`src/rtl/alu_arb_pkg.sv`:
```
// Shared types and widths for the two-port ALU arbiter.
package alu_arb_pkg;

  typedef enum logic [1:0] {
    IDLE,
    WAIT,
    RESP
  } state_t;

  localparam int OPERAND_W = 8;
  localparam int OPCODE_W  = 2;
  localparam int RESULT_W  = 9;
  localparam int CNT_W     = 4;

endpackage

```
`src/rtl/alu_arbiter_if.sv`:
```
// One requester's request/response channel pair; master is the requester side.
interface alu_arbiter_if;
  import alu_arb_pkg::*;

  logic                 req_valid;
  logic                 req_ready;
  logic [OPERAND_W-1:0] req_a;
  logic [OPERAND_W-1:0] req_b;
  logic [OPCODE_W-1:0]  req_op;
  logic                 rsp_valid;
  logic                 rsp_ready;
  logic [RESULT_W-1:0]  rsp_result;

  modport master (
    output req_valid, req_a, req_b, req_op, rsp_ready,
    input  req_ready, rsp_valid, rsp_result
  );

  modport slave (
    input  req_valid, req_a, req_b, req_op, rsp_ready,
    output req_ready, rsp_valid, rsp_result
  );
endinterface

```
`src/rtl/rr_arb2.sv`:
```
// Two-way round-robin winner select; the requester not granted last wins a tie.
module rr_arb2 (
  input  logic [1:0] valid,
  input  logic       last,
  output logic       any,
  output logic       winner
);
  assign any    = |valid;
  assign winner = (&valid) ? ~last : valid[1];
endmodule

```
`src/rtl/alu_arbiter.sv`:
```
// Shares one ALU between two requesters: round-robin grant, fixed-latency wait,
// result returned only to the requester that issued the operation.
module alu_arbiter
  import alu_arb_pkg::*;
#(
  parameter int ALU_LATENCY = 1
) (
  input  logic                 clk,
  input  logic                 reset,
  alu_arbiter_if.slave         port0,
  alu_arbiter_if.slave         port1,
  output logic [OPERAND_W-1:0] alu_operandA,
  output logic [OPERAND_W-1:0] alu_operandB,
  output logic [OPCODE_W-1:0]  alu_opcode,
  input  logic [RESULT_W-1:0]  alu_result
);
  state_t              state_reg;
  logic [CNT_W-1:0]    cnt_reg;
  logic                grant_reg;
  logic                last_reg;
  logic [RESULT_W-1:0] res_reg;

  logic [1:0] valid_vec;
  logic       any_valid;
  logic       winner;
  logic       in_idle;
  logic       rsp_ready_sel;

  assign valid_vec = {port1.req_valid, port0.req_valid};

  rr_arb2 u_rr (
    .valid  (valid_vec),
    .last   (last_reg),
    .any    (any_valid),
    .winner (winner)
  );

  assign in_idle         = (state_reg == IDLE);
  assign port0.req_ready = in_idle && any_valid && !winner;
  assign port1.req_ready = in_idle && any_valid && winner;

  assign port0.rsp_valid  = (state_reg == RESP) && !grant_reg;
  assign port1.rsp_valid  = (state_reg == RESP) && grant_reg;
  assign port0.rsp_result = res_reg;
  assign port1.rsp_result = res_reg;
  assign rsp_ready_sel    = grant_reg ? port1.rsp_ready : port0.rsp_ready;

  always_ff @(posedge clk) begin
    if (reset) begin
      state_reg    <= IDLE;
      cnt_reg      <= '0;
      grant_reg    <= 1'b0;
      last_reg     <= 1'b1;
      res_reg      <= '0;
      alu_operandA <= '0;
      alu_operandB <= '0;
      alu_opcode   <= '0;
    end else begin
      case (state_reg)
        IDLE: begin
          // In IDLE the winner's ready is high, so any valid request is a handshake.
          if (any_valid) begin
            alu_operandA <= winner ? port1.req_a  : port0.req_a;
            alu_operandB <= winner ? port1.req_b  : port0.req_b;
            alu_opcode   <= winner ? port1.req_op : port0.req_op;
            grant_reg    <= winner;
            last_reg     <= winner;
            cnt_reg      <= CNT_W'(ALU_LATENCY);
            state_reg    <= WAIT;
          end
        end
        WAIT: begin
          cnt_reg <= cnt_reg - CNT_W'(1);
          if (cnt_reg == CNT_W'(1)) begin
            res_reg   <= alu_result;
            state_reg <= RESP;
          end
        end
        RESP: begin
          if (rsp_ready_sel) begin
            state_reg <= IDLE;
          end
        end
        default: state_reg <= IDLE;
      endcase
    end
  end
endmodule
```
`src/flat_wrapper.sv`:
```
// flat-port wrapper written by rule: the top's interface ports become plain ports
module alu_arbiter_flat import alu_arb_pkg::*;
#(
  parameter int ALU_LATENCY = 1
)
  (clk, reset, alu_operandA, alu_operandB, alu_opcode, alu_result, port0_req_valid, port0_req_a, port0_req_b, port0_req_op, port0_rsp_ready, port0_req_ready, port0_rsp_valid, port0_rsp_result, port1_req_valid, port1_req_a, port1_req_b, port1_req_op, port1_rsp_ready, port1_req_ready, port1_rsp_valid, port1_rsp_result);
  alu_arbiter_if port0_i ();
  alu_arbiter_if port1_i ();
  input  logic clk;
  input  logic reset;
  output logic [OPERAND_W-1:0] alu_operandA;
  output logic [OPERAND_W-1:0] alu_operandB;
  output logic [OPCODE_W-1:0] alu_opcode;
  input  logic [RESULT_W-1:0] alu_result;
  input wire logic [$bits(port0_i.req_valid)-1:0] port0_req_valid;
  input wire logic [$bits(port0_i.req_a)-1:0] port0_req_a;
  input wire logic [$bits(port0_i.req_b)-1:0] port0_req_b;
  input wire logic [$bits(port0_i.req_op)-1:0] port0_req_op;
  input wire logic [$bits(port0_i.rsp_ready)-1:0] port0_rsp_ready;
  output wire logic [$bits(port0_i.req_ready)-1:0] port0_req_ready;
  output wire logic [$bits(port0_i.rsp_valid)-1:0] port0_rsp_valid;
  output wire logic [$bits(port0_i.rsp_result)-1:0] port0_rsp_result;
  input wire logic [$bits(port1_i.req_valid)-1:0] port1_req_valid;
  input wire logic [$bits(port1_i.req_a)-1:0] port1_req_a;
  input wire logic [$bits(port1_i.req_b)-1:0] port1_req_b;
  input wire logic [$bits(port1_i.req_op)-1:0] port1_req_op;
  input wire logic [$bits(port1_i.rsp_ready)-1:0] port1_rsp_ready;
  output wire logic [$bits(port1_i.req_ready)-1:0] port1_req_ready;
  output wire logic [$bits(port1_i.rsp_valid)-1:0] port1_rsp_valid;
  output wire logic [$bits(port1_i.rsp_result)-1:0] port1_rsp_result;
  assign port0_i.req_valid = port0_req_valid;
  assign port0_i.req_a = port0_req_a;
  assign port0_i.req_b = port0_req_b;
  assign port0_i.req_op = port0_req_op;
  assign port0_i.rsp_ready = port0_rsp_ready;
  assign port0_req_ready = port0_i.req_ready;
  assign port0_rsp_valid = port0_i.rsp_valid;
  assign port0_rsp_result = port0_i.rsp_result;
  assign port1_i.req_valid = port1_req_valid;
  assign port1_i.req_a = port1_req_a;
  assign port1_i.req_b = port1_req_b;
  assign port1_i.req_op = port1_req_op;
  assign port1_i.rsp_ready = port1_rsp_ready;
  assign port1_req_ready = port1_i.req_ready;
  assign port1_rsp_valid = port1_i.rsp_valid;
  assign port1_rsp_result = port1_i.rsp_result;
  alu_arbiter #(.ALU_LATENCY(ALU_LATENCY)) u_core (.clk(clk), .reset(reset), .port0(port0_i), .port1(port1_i), .alu_operandA(alu_operandA), .alu_operandB(alu_operandB), .alu_opcode(alu_opcode), .alu_result(alu_result));
endmodule
```
`config.mk`:
```
export PLATFORM = ihp-sg13g2
export DESIGN_NAME = alu_arbiter_flat
export DESIGN_NICKNAME = d
export VERILOG_FILES = /design/src/rtl/alu_arb_pkg.sv /design/src/rtl/alu_arbiter_if.sv /design/src/rtl/rr_arb2.sv /design/src/rtl/alu_arbiter.sv /design/src/flat_wrapper.sv
export SDC_FILE = /design/constraint.sdc
export NUM_CORES = 1
export LEC_CHECK = 0
export BUFFER_PORTS_ARGS = -buffer_cell sg13g2_buf_2
export CAP_MARGIN = 20
export CORE_ASPECT_RATIO = 0.7
export CORE_MARGIN = 20
export CORE_UTILIZATION = 48
export DETAILED_ROUTE_END_ITERATION = 10
export PLACE_DENSITY = 0.84
export SLEW_MARGIN = 10
export SYNTH_ARGS = -nofsm -noshare
export SYNTH_HDL_FRONTEND = slang
export SYNTH_SLANG_ARGS = --single-unit
```
`constraint.sdc`:
```
create_clock -name clk -period 1.55 [get_ports clk]
set_clock_uncertainty 0.1 [all_clocks]
set_input_delay 0.31 -clock clk [delete_from_list [all_inputs] [get_ports clk]]
set_output_delay 0.31 -clock clk [all_outputs]
set_load 0.03 [all_outputs]
```
* Word level (Yosys, flattened, before mapping)
Cells that the tools add are included.
** Word-level totals
- Output and inout bits :: 40
- Input port bits :: 51
- Register bits after elaboration :: 35
- Word-level logic and storage cells :: 42
** Operators by class
- Bitwise operators :: 1
- $add $sub $neg :: 1
- Eq/ne operators :: 6
- Reductions and logical operators :: 15
- Muxes and demuxes :: 11
** Operators by type and width (number)
- $mux 8 :: 2
- $mux 2 :: 4
- $pmux 4 s2 :: 1
- $reduce_and 2->1 :: 4
- $ne 2x1->1 const B :: 3
- $pmux 2 s3 :: 1
- $logic_and 1x1->1 :: 5
- $eq 4x1->1 const B :: 1
- $mux 4 :: 1
- $sub 4x1->4 const B :: 1
- $reduce_and 3->1 :: 1
- $eq 2x1->1 const B :: 1
- $eq 2x2->1 const B :: 1
- $logic_not 1->1 :: 2
- $logic_not 2->1 :: 1
- $mux 1 :: 2
- $reduce_bool 2->1 :: 1
- $reduce_or 2->1 :: 1
- $not 1->1 :: 1

* Depth between registers and ports, before layout
Gate-level depths: netlist of run 1.
- Depth in word-level cells :: 4
- Gate-level depth with buffers :: 6
- Mapped depth without buffers :: 4

* Cells and area by module
From an unflattened synthesis of run 1, not the netlist that was laid out.
** Second synthesis, totals
- Cell total of the unflattened synthesis :: 210
- Area total of the unflattened synthesis :: 3599.8 um^2
** By module, submodules not included
- alu_arbiter :: sequential area each 1714.6 um^2, cells each 207, area each 3576.2 um^2, instances 1
- rr_arb2 :: sequential area each 0.0 um^2, cells each 3, area each 23.6 um^2, instances 1

* Least setup slack after synthesis of run 1
Ideal clock, no wire load.
- Path kind :: input-to-output
- From :: in port1_req_valid
- To :: out port0_req_ready
- Path slack :: 0.487 ns
- Buffers on the path :: 2
- Arrival time :: 0.653 ns
- Stages :: 4
- Data required time :: 1.140 ns
- Cell sequence :: nand2b_1 -> and3_1 -> buf_4 -> buf_8
** Between the ends
- Word-level cells in the longest chain between the ends :: 4
- Elaborated cells on any way between the ends :: 6
- Classes of those cells :: mux (1); reduce/logical (5)
** RTL lines
- from (decl) :: line flat_wrapper.sv:23 : input wire logic [$bits(port1_i.req_valid)-1:0] port1_req_valid;
- $reduce_and 2->1 :: line rr_arb2.sv:9 : assign winner = (&valid) ? ~last : valid[1];
- $mux 1 :: line rr_arb2.sv:9
- $logic_not 1->1 :: line alu_arbiter.sv:39 : assign port0.req_ready = in_idle && any_valid && !winner;
- $logic_and 1x1->1 (*) :: line alu_arbiter.sv:39
- to (decl) :: line flat_wrapper.sv:20 : output wire logic [$bits(port0_i.req_ready)-1:0] port0_req_ready;
Mark *: on every way between the ends. The rest lies on a longest branch, timed or not.

* Worst setup path after layout of run 1
- From :: reg u_core.state_reg[0]
- To :: out port1_req_ready
** Between the ends
- Word-level cells in the longest chain between the ends :: 3
** RTL lines
- from (decl) :: line alu_arbiter.sv:17 : state_t state_reg;
- from (signal assigned) :: line alu_arbiter.sv:50 : state_reg <= IDLE;
- from (signal assigned) :: line alu_arbiter.sv:69 : state_reg <= WAIT;
- from (signal assigned) :: line alu_arbiter.sv:76 : state_reg <= RESP;
- $logic_not 2->1 :: line alu_arbiter.sv:38 : assign in_idle = (state_reg == IDLE);
- $logic_and 1x1->1 (2 in series) :: line alu_arbiter.sv:40 : assign port1.req_ready = in_idle && any_valid && winner;
- to (decl) :: line flat_wrapper.sv:28 : output wire logic [$bits(port1_i.req_ready)-1:0] port1_req_ready;
Every way passes these cells.

==> results of run 1 <==
-- cells in the mapped netlist (all sizes together) --
cell type and n:
tiehi 1, a22oi 18, or2 1, inv 1, and3 3, mux2 9, nand2b 5, dfrbpq 35
a21oi 24, nor3 3, or3 1, xnor2 1, nor4 2, nand3 4, and2 1, nor2 4
o21ai 1, buf 22, nor2b 13, nand2 20
-- area by class of cell --
cell class / instances / area (um2) / share of cell area (%)
clock buffer: 9 / 130.6 / 3.133
clock inverter: 5 / 27.22 / 0.6527
sequential: 35 / 1715 / 41.12
tie: 35 / 254.0 / 6.092
multi-input combinational: 110 / 1103 / 26.46
inverter: 1 / 5.443 / 0.1305
timing repair buffer: 105 / 934.4 / 22.41
-- power breakdown --
group | total (W) | switching (W) | internal [W]
logic | 0.000379 | 0.000216 | 0.000163
clock network | 0.000430 | 0.000208 | 0.000222
registers | 0.00136 | 0.0000369 | 0.00132
-- metrics by stage --
stage	worst slack, ps	cell area, um2	std cells	power, W	utilization, %
after global placement	321.8	4012	286	0.001739	69.79
after floorplan	486.8	3308	203	0.001624	-
after detailed placement	280.0	4012	286	0.001750	69.79
after CTS	191.3	4169	300	0.002179	72.54
final	189.5	4169	300	0.002170	72.54
after global routing	101.6	4169	300	0.002257	72.54
-- worst paths after layout --
kind	endpoint	slack, ps
min	u_core.alu_operandA[7]$_SDFFE_PP0P_	160
max	port1_req_ready	190
max reg2reg	u_core.port0.rsp_result[0]$_SDFFE_PP0P_	320
min reg2reg	u_core.alu_operandA[5]$_SDFFE_PP0P_	240
-- per-layer routing --
metal   vias to the layer above  global-route usage (%)  wire, um
Metal4                        0                       0       175
Metal2                      655                   21.00      4568
Metal1                      828                       -         -
Metal3                       38                   10.05      2676
Metal5                        -                       0         0
-- logic make-up after synthesis --
group / share of synthesized area (%)
simple gates: 16.42
compound gates: 13.79
flops: 56.03
buf+inv: 7.708
mux: 5.336
xor+xnor: 0.4743
other cells: 0.2372
-- worst max-delay path: cells and delay by family (launching register included) --
family | cells | cell delay [ps]
AND/OR/NAND/NOR | 2 | 330
flip-flops | 1 | 230
buffers and inverters | 1 | 170
==> impl_metrics.py, run 1 <==
metrics = {
    "placed_design": {
        "place_hpwl_mm": 6.075,
        "place_congestion": 0.5352,
        "io_buffer_count": 90,
    },
    "drt": {
        "drcViolationCount": 0,
        "wl_mm": 7.420,
        "vias": 1521,
        "drt_iter0_markers": 64,
        "wl_per_cell_um": 24.73,
        "drt_pre_antenna_iters": 4,
        "final_antenna_net_count": 0,
        "detail_route.vias_per_cell": 5.070,
    },
    "clock_tree": {
        "h-tree-depth": 3,
        "clk_pin_slew_worst_paths_ps": 40,
        "clk_latency_ps": 220,
        "cts.path.max_buffers": 2,
        "tritoncts": "done",
        "clock_sinks": 35,
        "cts.repair.resized": 0,
        "cts_buffers": 9,
        "cts_setup_buffers": 0,
        "holdBufCountCts": 0,
        "cts_root_buf": "buf_4",
    },
    "worst_setup_path": {
        "cp_max_fo": 8,
        "crit_type": "reg -> out",
        "critical_path.slowest_cell": "and3_1",
        "max_stage_delay_ps": 240,
        "path_cells": "nor2_2 > and3_1 > buf_2",
        "rr_startpoint": "u_core.state_reg[0]$_SDFFE_PP0P_",
        "end_kind": "output port",
        "startpoint": "u_core.state_reg[0]$_SDFFE_PP0P_",
        "crit_arrival_ps": 950,
        "crit_path_start_kind": "flop",
        "rr_worst_depth": 5,
        "critPathRequiredTime_ps": 1140,
    },
    "power": {
        "max-vdd-ir-drop_mv": 3.268,
        "power_density_nw_per_um2": 520.4,
        "leakage_nw": 124.3,
    },
    "finish": {
        "final_common_cell": "buf_2",
        "drive_gt1_share_pct": 34.67,
        "layout_common_cells": "91 x buf_2, 35 x dfrbpq_1, 35 x tiehi",
        "n_antenna_cell": 0,
        "nFillCells": 272,
        "area_growth_pct": 36.22,
        "largest_reg_flops": 9,
        "layout.nets": 348,
    },
    "synthesis": {
        "yosysSeqAreaShare_pct": 56.03,
        "synth.distinct_cells": 25,
        "synth_area_um2": 3061,
        "netlist.area_leader.share_pct": 56.03,
        "yosys_warnings": 1,
        "postSynthCellCount": 169,
        "synth_area_leaders": "dfrbpq_1 56%, a21oi_1 7.1%, a22oi_1 6.4%",
        "avgSynthCellArea_um2": 18.11,
        "synth_area_leader_cell": "dfrbpq_1",
        "ys_ff_latch": 35,
    },
    "hold_path": {
        "hold_depth": 3,
        "min_from": "port0_req_a[7]",
        "hold_class": "in -> reg",
    },
    "timing": {
        "worstMarginPinSlew_ps": 223.5,
        "rsz0062_at_grt": "no",
        "period_minus_slack_ps": 1360,
        "period_share_pct": 87.77,
        "holdWs_ps": 158.3,
        "maxSlewViolCount": 0,
        "slew_headroom_pct": 91.09,
        "drv_fanout": 0,
        "fin_tns_setup_ps": 0,
        "timing.final.hold_violations": 0,
        "fmax_ghz": 0.7350,
        "setup_viol": 0,
    },
    "floorplan": {
        "core_um2": 5748,
        "nWellTaps": 0,
        "std_cell_rows": 16,
        "die-area_um2": 14470,
        "io_pins": 91,
        "die_w_um": 135.4,
        "initial_utilization_pct": 53.25,
        "die_height_um": 106.8,
    },
    "grt": {
        "grt_pass1_vias": 1606,
        "antenna_found_initial": 0,
        "grt_pass1_wl_mm": 11.28,
        "grt.total_usage_pct": 7.385,
        "grt_max_degree": 9,
        "grt_overflow_total": 0,
    },
    "job": {
        "maxCapViolCount": 0,
    },
    "status": {
        "status": "finished, final reports clean",
    },
}
Power figures use the tool's default switching activity.
==> inputs of run 2 (changes only) <==
Settings changed: BUFFER_PORTS_ARGS -buffer_cell sg13g2_buf_2 to not set, DONT_BUFFER_PORTS set to 1, PLACE_DENSITY 0.84 to 0.68.
==> run 2 against run 1 <==
Net effect: flip-flop and latch count did not move; worst setup slack got worse by 78 ps; non-clock buffer count fell by 95; utilization shrank 15 points; clock power about the same; hold slack got worse by 110 ps; first-iteration DRC count increased by 33%; die area stayed put; sequential share of layout area is 11 points higher; wire length fell by 17%; combinational power is 48% lower; sequential power rose by 5%; largest cell class unchanged; largest power group unchanged.
==> impl_metrics.py, run 2 (synthesized netlist as in run 1, its figures left out) <==
metrics = {
    "status": {
        "status": "finished, final reports clean",
    },
    "floorplan": {
        "die-area_um2": 14470,
        "die_w_um": 135.4,
        "std_cell_rows": 16,
        "initial_utilization_pct": 53.25,
        "io_pins": 91,
        "core_um2": 5748,
        "nWellTaps": 0,
        "die_height_um": 106.8,
    },
    "clock_tree": {
        "tritoncts": "done",
        "holdBufCountCts": 0,
        "cts.path.max_buffers": 2,
        "cts_root_buf": "buf_4",
        "h-tree-depth": 3,
        "cts_buffers": 9,
        "clk_latency_ps": 220,
        "cts_setup_buffers": 0,
        "cts.repair.resized": 0,
        "clock_sinks": 35,
        "clk_pin_slew_worst_paths_ps": 40,
    },
    "drt": {
        "vias": 1213,
        "drt_iter0_markers": 85,
        "drcViolationCount": 0,
        "wl_mm": 6.169,
        "wl_metal2_mm": 3.289,
        "final_antenna_net_count": 0,
        "dr_wl_metal4_um": 94,
        "drt_pre_antenna_iters": 4,
        "detail_route.vias_per_cell": 5.917,
        "wl_per_cell_um": 30.09,
        "wl_metal3_mm": 2.785,
    },
    "timing": {
        "worstMarginPinSlew_ps": 310.3,
        "period_share_pct": 92.78,
        "maxSlewViolCount": 0,
        "period_minus_slack_ps": 1438,
        "timing.final.hold_violations": 0,
        "fin_tns_setup_ps": 0,
        "rsz0062_at_grt": "no",
        "fmax_ghz": 0.6953,
        "holdWs_ps": 44.63,
        "drv_fanout": 0,
        "setup_viol": 0,
        "slew_headroom_pct": 87.63,
        "setup_slack_ps": 111.9,
    },
    "hold_path": {
        "hold_class": "in -> reg",
        "min_to": "u_core.alu_operandA[7]$_SDFFE_PP0P_",
        "hold_depth": 1,
        "min_from": "reset",
    },
    "worst_setup_path": {
        "critPathRequiredTime_ps": 1140,
        "rr_startpoint": "u_core.state_reg[1]$_SDFFE_PP0P_",
        "crit_path_start_kind": "flop",
        "crit_arrival_ps": 1030,
        "cp_max_fo": 8,
        "reg2reg_slack_ps": 260,
        "rr_worst_depth": 5,
        "rr_endpoint": "u_core.alu_operandA[3]$_SDFFE_PP0P_",
        "end_kind": "output port",
        "crit_type": "reg -> out",
    },
    "grt": {
        "use_metal2_pct": 16.16,
        "grt_overflow_total": 0,
        "grt_max_degree": 36,
        "grt.busiest_layer": "Metal2",
        "grt_pass1_vias": 1285,
        "grt_use_metal3_pct": 9.624,
        "globalRoutemetal4Util_pct": 0,
        "antenna_found_initial": 0,
        "grt.total_usage_pct": 6.228,
        "grt_pass1_wl_mm": 9.417,
    },
    "finish": {
        "area_growth_pct": 8.062,
        "drive_gt1_share_pct": 5.854,
        "layout.nets": 253,
        "layout_common_cells": "35 x dfrbpq_1, 35 x tiehi, 24 x a21oi_1",
        "fin_util_pct": 57.54,
        "n_antenna_cell": 0,
        "largest_reg_flops": 9,
        "nFillCells": 300,
    },
    "power": {
        "leakage_nw": 165.7,
        "power_frac_seq_pct": 69.6,
        "intPower_w": 0.001634,
        "netSwitchingPower_w": 0.0004246,
        "power_density_nw_per_um2": 622.5,
        "max-vdd-ir-drop_mv": 10.48,
        "switching_share_pct": 20.62,
        "p_comb_share_pct": 9.6,
        "clockPowerShare_pct": 20.8,
    },
    "job": {
        "maxCapViolCount": 0,
    },
    "placed_design": {
        "io_buffer_count": 0,
        "place_congestion": 0.6015,
        "place_hpwl_mm": 5.094,
        "pre_cts_ws_ps": 277.3,
    },
}
==> run 2: metrics by stage <==
| step | cells | total power (W) | cell area, um2 |
|---|---|---|---|
| floorplan | 203 | 0.001624 | 3308 |
| global placement | 191 | 0.001631 | 3150 |
| detailed placement | 191 | 0.001643 | 3150 |
| CTS | 205 | 0.002074 | 3308 |
| global route | 205 | 0.002141 | 3308 |
| finish | 205 | 0.002059 | 3308 |
==> run 2: worst max-delay path by stage <==
stage | from | to | slack [ps] | depth (start not counted)
2_1_floorplan | port1_req_valid | port0_req_ready | 490 | 4
6_report | u_core.state_reg[1]$_SDFFE_PP0P_ | port1_req_ready | 110 | 3
3_3_place_gp | port0_req_valid | u_core.alu_operandA[1]$_SDFFE_PP0P_ | 320 | 5
5_1_grt | u_core.state_reg[0]$_SDFFE_PP0P_ | port1_req_ready | 5 | 3
4_1_cts | u_core.state_reg[0]$_SDFFE_PP0P_ | port1_req_ready | 100 | 3
3_5_place_dp | port0_req_valid | u_core.alu_opcode[1]$_SDFFE_PP0P_ | 280 | 5
==> run 2: cell type report <==
cell class	count	area, um2	share of cell area, %
sequential	35	1715	51.84
multi-input combinational	110	1103	33.35
tie	35	254.0	7.680
clock buffer	9	130.6	3.950
timing repair buffer	10	72.58	2.194
clock inverter	5	27.22	0.8228
inverter	1	5.443	0.1646
==> run 2: critical path, stage by stage, from the launching register on <==
cell and delay (ps):
dfrbpq_1 230, nor2_2 90, and3_1 200, buf_1 290
==> run 2: metal layers <==
| metal | up-vias | part of all wire (%) |
|---|---|---|
| Metal1 | 639 | - |
| Metal2 | 548 | 53 |
| Metal5 | - | 0 |
| Metal4 | 0 | 1.5 |
| Metal3 | 26 | 45 |
==> run 2: power groups by stage <==
stage	Combinational (W)	Clock, W	Sequential, W
4_1_cts	0.000195	0.000445	0.00143
3_3_place_gp	0.000183	0	0.00145
3_5_place_dp	0.000194	0	0.00145
5_1_grt	0.000221	0.000479	0.00144
6_report	0.000197	0.000429	0.00143
2_1_floorplan	0.000206	0	0.00142
==> inputs of run 3 (changes only) <==
Settings changed: CELL_PAD_IN_SITES_DETAIL_PLACEMENT set to 1, CELL_PAD_IN_SITES_GLOBAL_PLACEMENT set to 2, CORE_UTILIZATION 48 to 40, PLACE_DENSITY 0.68 to 0.87.
==> run 3 against run 2 <==
Net effect: sequential share of layout area about the same; via count about the same; die area increased by 13%; clock power increased by 2%; cell count decreased by 0.49%; hold slack got worse by 3.5 ps; utilization decreased by 11 points; critical path depth decreased by 1; critical path type unchanged; critical endpoint is now port0_rsp_valid; largest cell class unchanged.
==> impl_metrics.py, run 3 (synthesized netlist as in run 1, its figures left out) <==
metrics = {
    "floorplan": {
        "nWellTaps": 0,
        "die_w_um": 144.6,
        "io_pins": 91,
        "die-area_um2": 16360,
        "core_um2": 7087,
        "initial_utilization_pct": 43.19,
        "die_height_um": 113.2,
        "std_cell_rows": 18,
    },
    "clock_tree": {
        "holdBufCountCts": 0,
        "cts.path.max_buffers": 2,
        "clock_sinks": 35,
        "cts_setup_buffers": 0,
        "cts_buffers": 9,
        "h-tree-depth": 3,
        "cts_root_buf": "buf_4",
        "clk_pin_slew_worst_paths_ps": 40,
        "tritoncts": "done",
        "cts.repair.resized": 0,
        "clk_latency_ps": 220,
    },
    "worst_setup_path": {
        "path_cells": "nor2b_1 > nor2b_1",
        "cp_max_fo": 6,
        "critPathBufInv": 0,
        "cp_common_cell": "nor2b_1",
        "crit_arrival_ps": 1000,
        "critical_path.slowest_cell": "nor2b_1",
        "cp_top_family": "simple AND/OR/NAND/NOR gates",
        "reg2reg_slack_ps": 330,
        "end_kind": "output port",
        "crit_path_start_kind": "flop",
        "critPathRequiredTime_ps": 1140,
        "crit_type": "reg -> out",
        "max_stage_delay_ps": 330,
    },
    "power": {
        "netSwitchingPower_w": 0.0004359,
        "power_frac_seq_pct": 69.2,
        "p_comb_share_pct": 9.6,
        "power_density_nw_per_um2": 626.4,
        "clockPowerShare_pct": 21.2,
        "max-vdd-ir-drop_mv": 6.685,
        "intPower_w": 0.001635,
        "switching_share_pct": 21.05,
        "leakage_nw": 229.9,
    },
    "finish": {
        "largest_reg_flops": 9,
        "area_growth_pct": 8.002,
        "layout_common_cells": "35 x dfrbpq_1, 35 x tiehi, 24 x a21oi_1",
        "n_antenna_cell": 0,
        "nFillCells": 478,
        "fin_area_um2": 3306,
        "drive_gt1_share_pct": 7.353,
        "fin_util_pct": 46.65,
        "layout.nets": 252,
    },
    "timing": {
        "setup_viol": 0,
        "period_minus_slack_ps": 1406,
        "worstMarginPinSlew_ps": 316.1,
        "rsz0062_at_grt": "no",
        "drv_fanout": 0,
        "fmax_ghz": 0.7110,
        "slew_headroom_pct": 87.39,
        "maxSlewViolCount": 0,
        "period_share_pct": 90.73,
        "timing.final.hold_violations": 0,
        "fin_tns_setup_ps": 0,
        "setup_slack_ps": 143.6,
    },
    "drt": {
        "drcViolationCount": 0,
        "drt_iter0_markers": 46,
        "dr_wl_metal4_um": 41,
        "final_antenna_net_count": 0,
        "wl_per_cell_um": 32.52,
        "wl_metal3_mm": 2.679,
        "vias": 1212,
        "wl_metal2_mm": 3.913,
        "wl_mm": 6.634,
        "detail_route.vias_per_cell": 5.941,
        "drt_pre_antenna_iters": 4,
    },
    "placed_design": {
        "pre_cts_ws_ps": 337.6,
        "place_congestion": 0.5772,
        "post_dp_cell_area_um2": 3148,
        "place_hpwl_mm": 5.454,
        "io_buffer_count": 0,
    },
    "grt": {
        "grt_max_degree": 36,
        "grt.total_usage_pct": 5.840,
        "grt_overflow_total": 0,
        "antenna_found_initial": 0,
        "grt_pass1_wl_mm": 10.02,
        "grt_pass1_vias": 1291,
    },
    "job": {
        "maxCapViolCount": 0,
    },
    "status": {
        "status": "finished, final reports clean",
    },
    "hold_path": {
        "hold_class": "in -> reg",
    },
}
==> run 3: path summary, 6_finish.rpt <==
| path | start | end | cells past startpoint |
|---|---|---|---|
| worst max-delay path | u_core.state_reg[1]$_SDFFE_PP0P_ | port0_rsp_valid | 2 |
| worst min-delay path | reset | u_core.alu_operandA[4]$_SDFFE_PP0P_ | 1 |
| worst max register to register | u_core.state_reg[0]$_SDFFE_PP0P_ | u_core.port0.rsp_result[7]$_SDFFE_PP0P_ | 5 |
| worst min register to register | u_core.cnt_reg[2]$_SDFFE_PP0P_ | u_core.cnt_reg[2]$_SDFFE_PP0P_ | 2 |
==> run 3: power groups by stage <==
stage | combinational (W) | clock [W] | sequential (W)
global route | 0.000224 | 0.000493 | 0.00144
finish | 0.000199 | 0.000438 | 0.00143
detailed placement | 0.000197 | 0 | 0.00145
floorplan | 0.000206 | 0 | 0.00142
global placement | 0.000186 | 0 | 0.00145
CTS | 0.000198 | 0.000452 | 0.00144
==> run 3: stage by stage <==
| step | power (W) | hold WS [ps] | instances |
|---|---|---|---|
| floorplan | 0.001624 | 197.1 | 203 |
| global placement | 0.001634 | 209.6 | 190 |
| detailed placement | 0.001647 | 214.4 | 190 |
| CTS | 0.002086 | 41.43 | 204 |
| global route | 0.002159 | 11.70 | 204 |
| finish | 0.002071 | 41.12 | 204 |
==> run 3: area by class of cell <==
| cell class | instances | area (um2) | share of cell area, % |
|---|---|---|---|
| repair buffers | 9 | 70.76 | 2.141 |
| flip-flops and latches | 35 | 1715 | 51.87 |
| clock buffers | 9 | 130.6 | 3.952 |
| multi-input cells | 110 | 1103 | 33.37 |
| clock inverters | 5 | 27.22 | 0.8233 |
| tie cells | 35 | 254.0 | 7.684 |
| inverters | 1 | 5.443 | 0.1647 |
==> run 3: layer usage <==
| layer | part of all wire, % | vias to the layer above | GRT usage (%) |
|---|---|---|---|
| Metal1 | - | 643 | - |
| Metal2 | 59 | 563 | 16.30 |
| Metal3 | 40 | 6 | 8.291 |
| Metal4 | 0.62 | 0 | 0 |
| Metal5 | 0 | - | 0 |
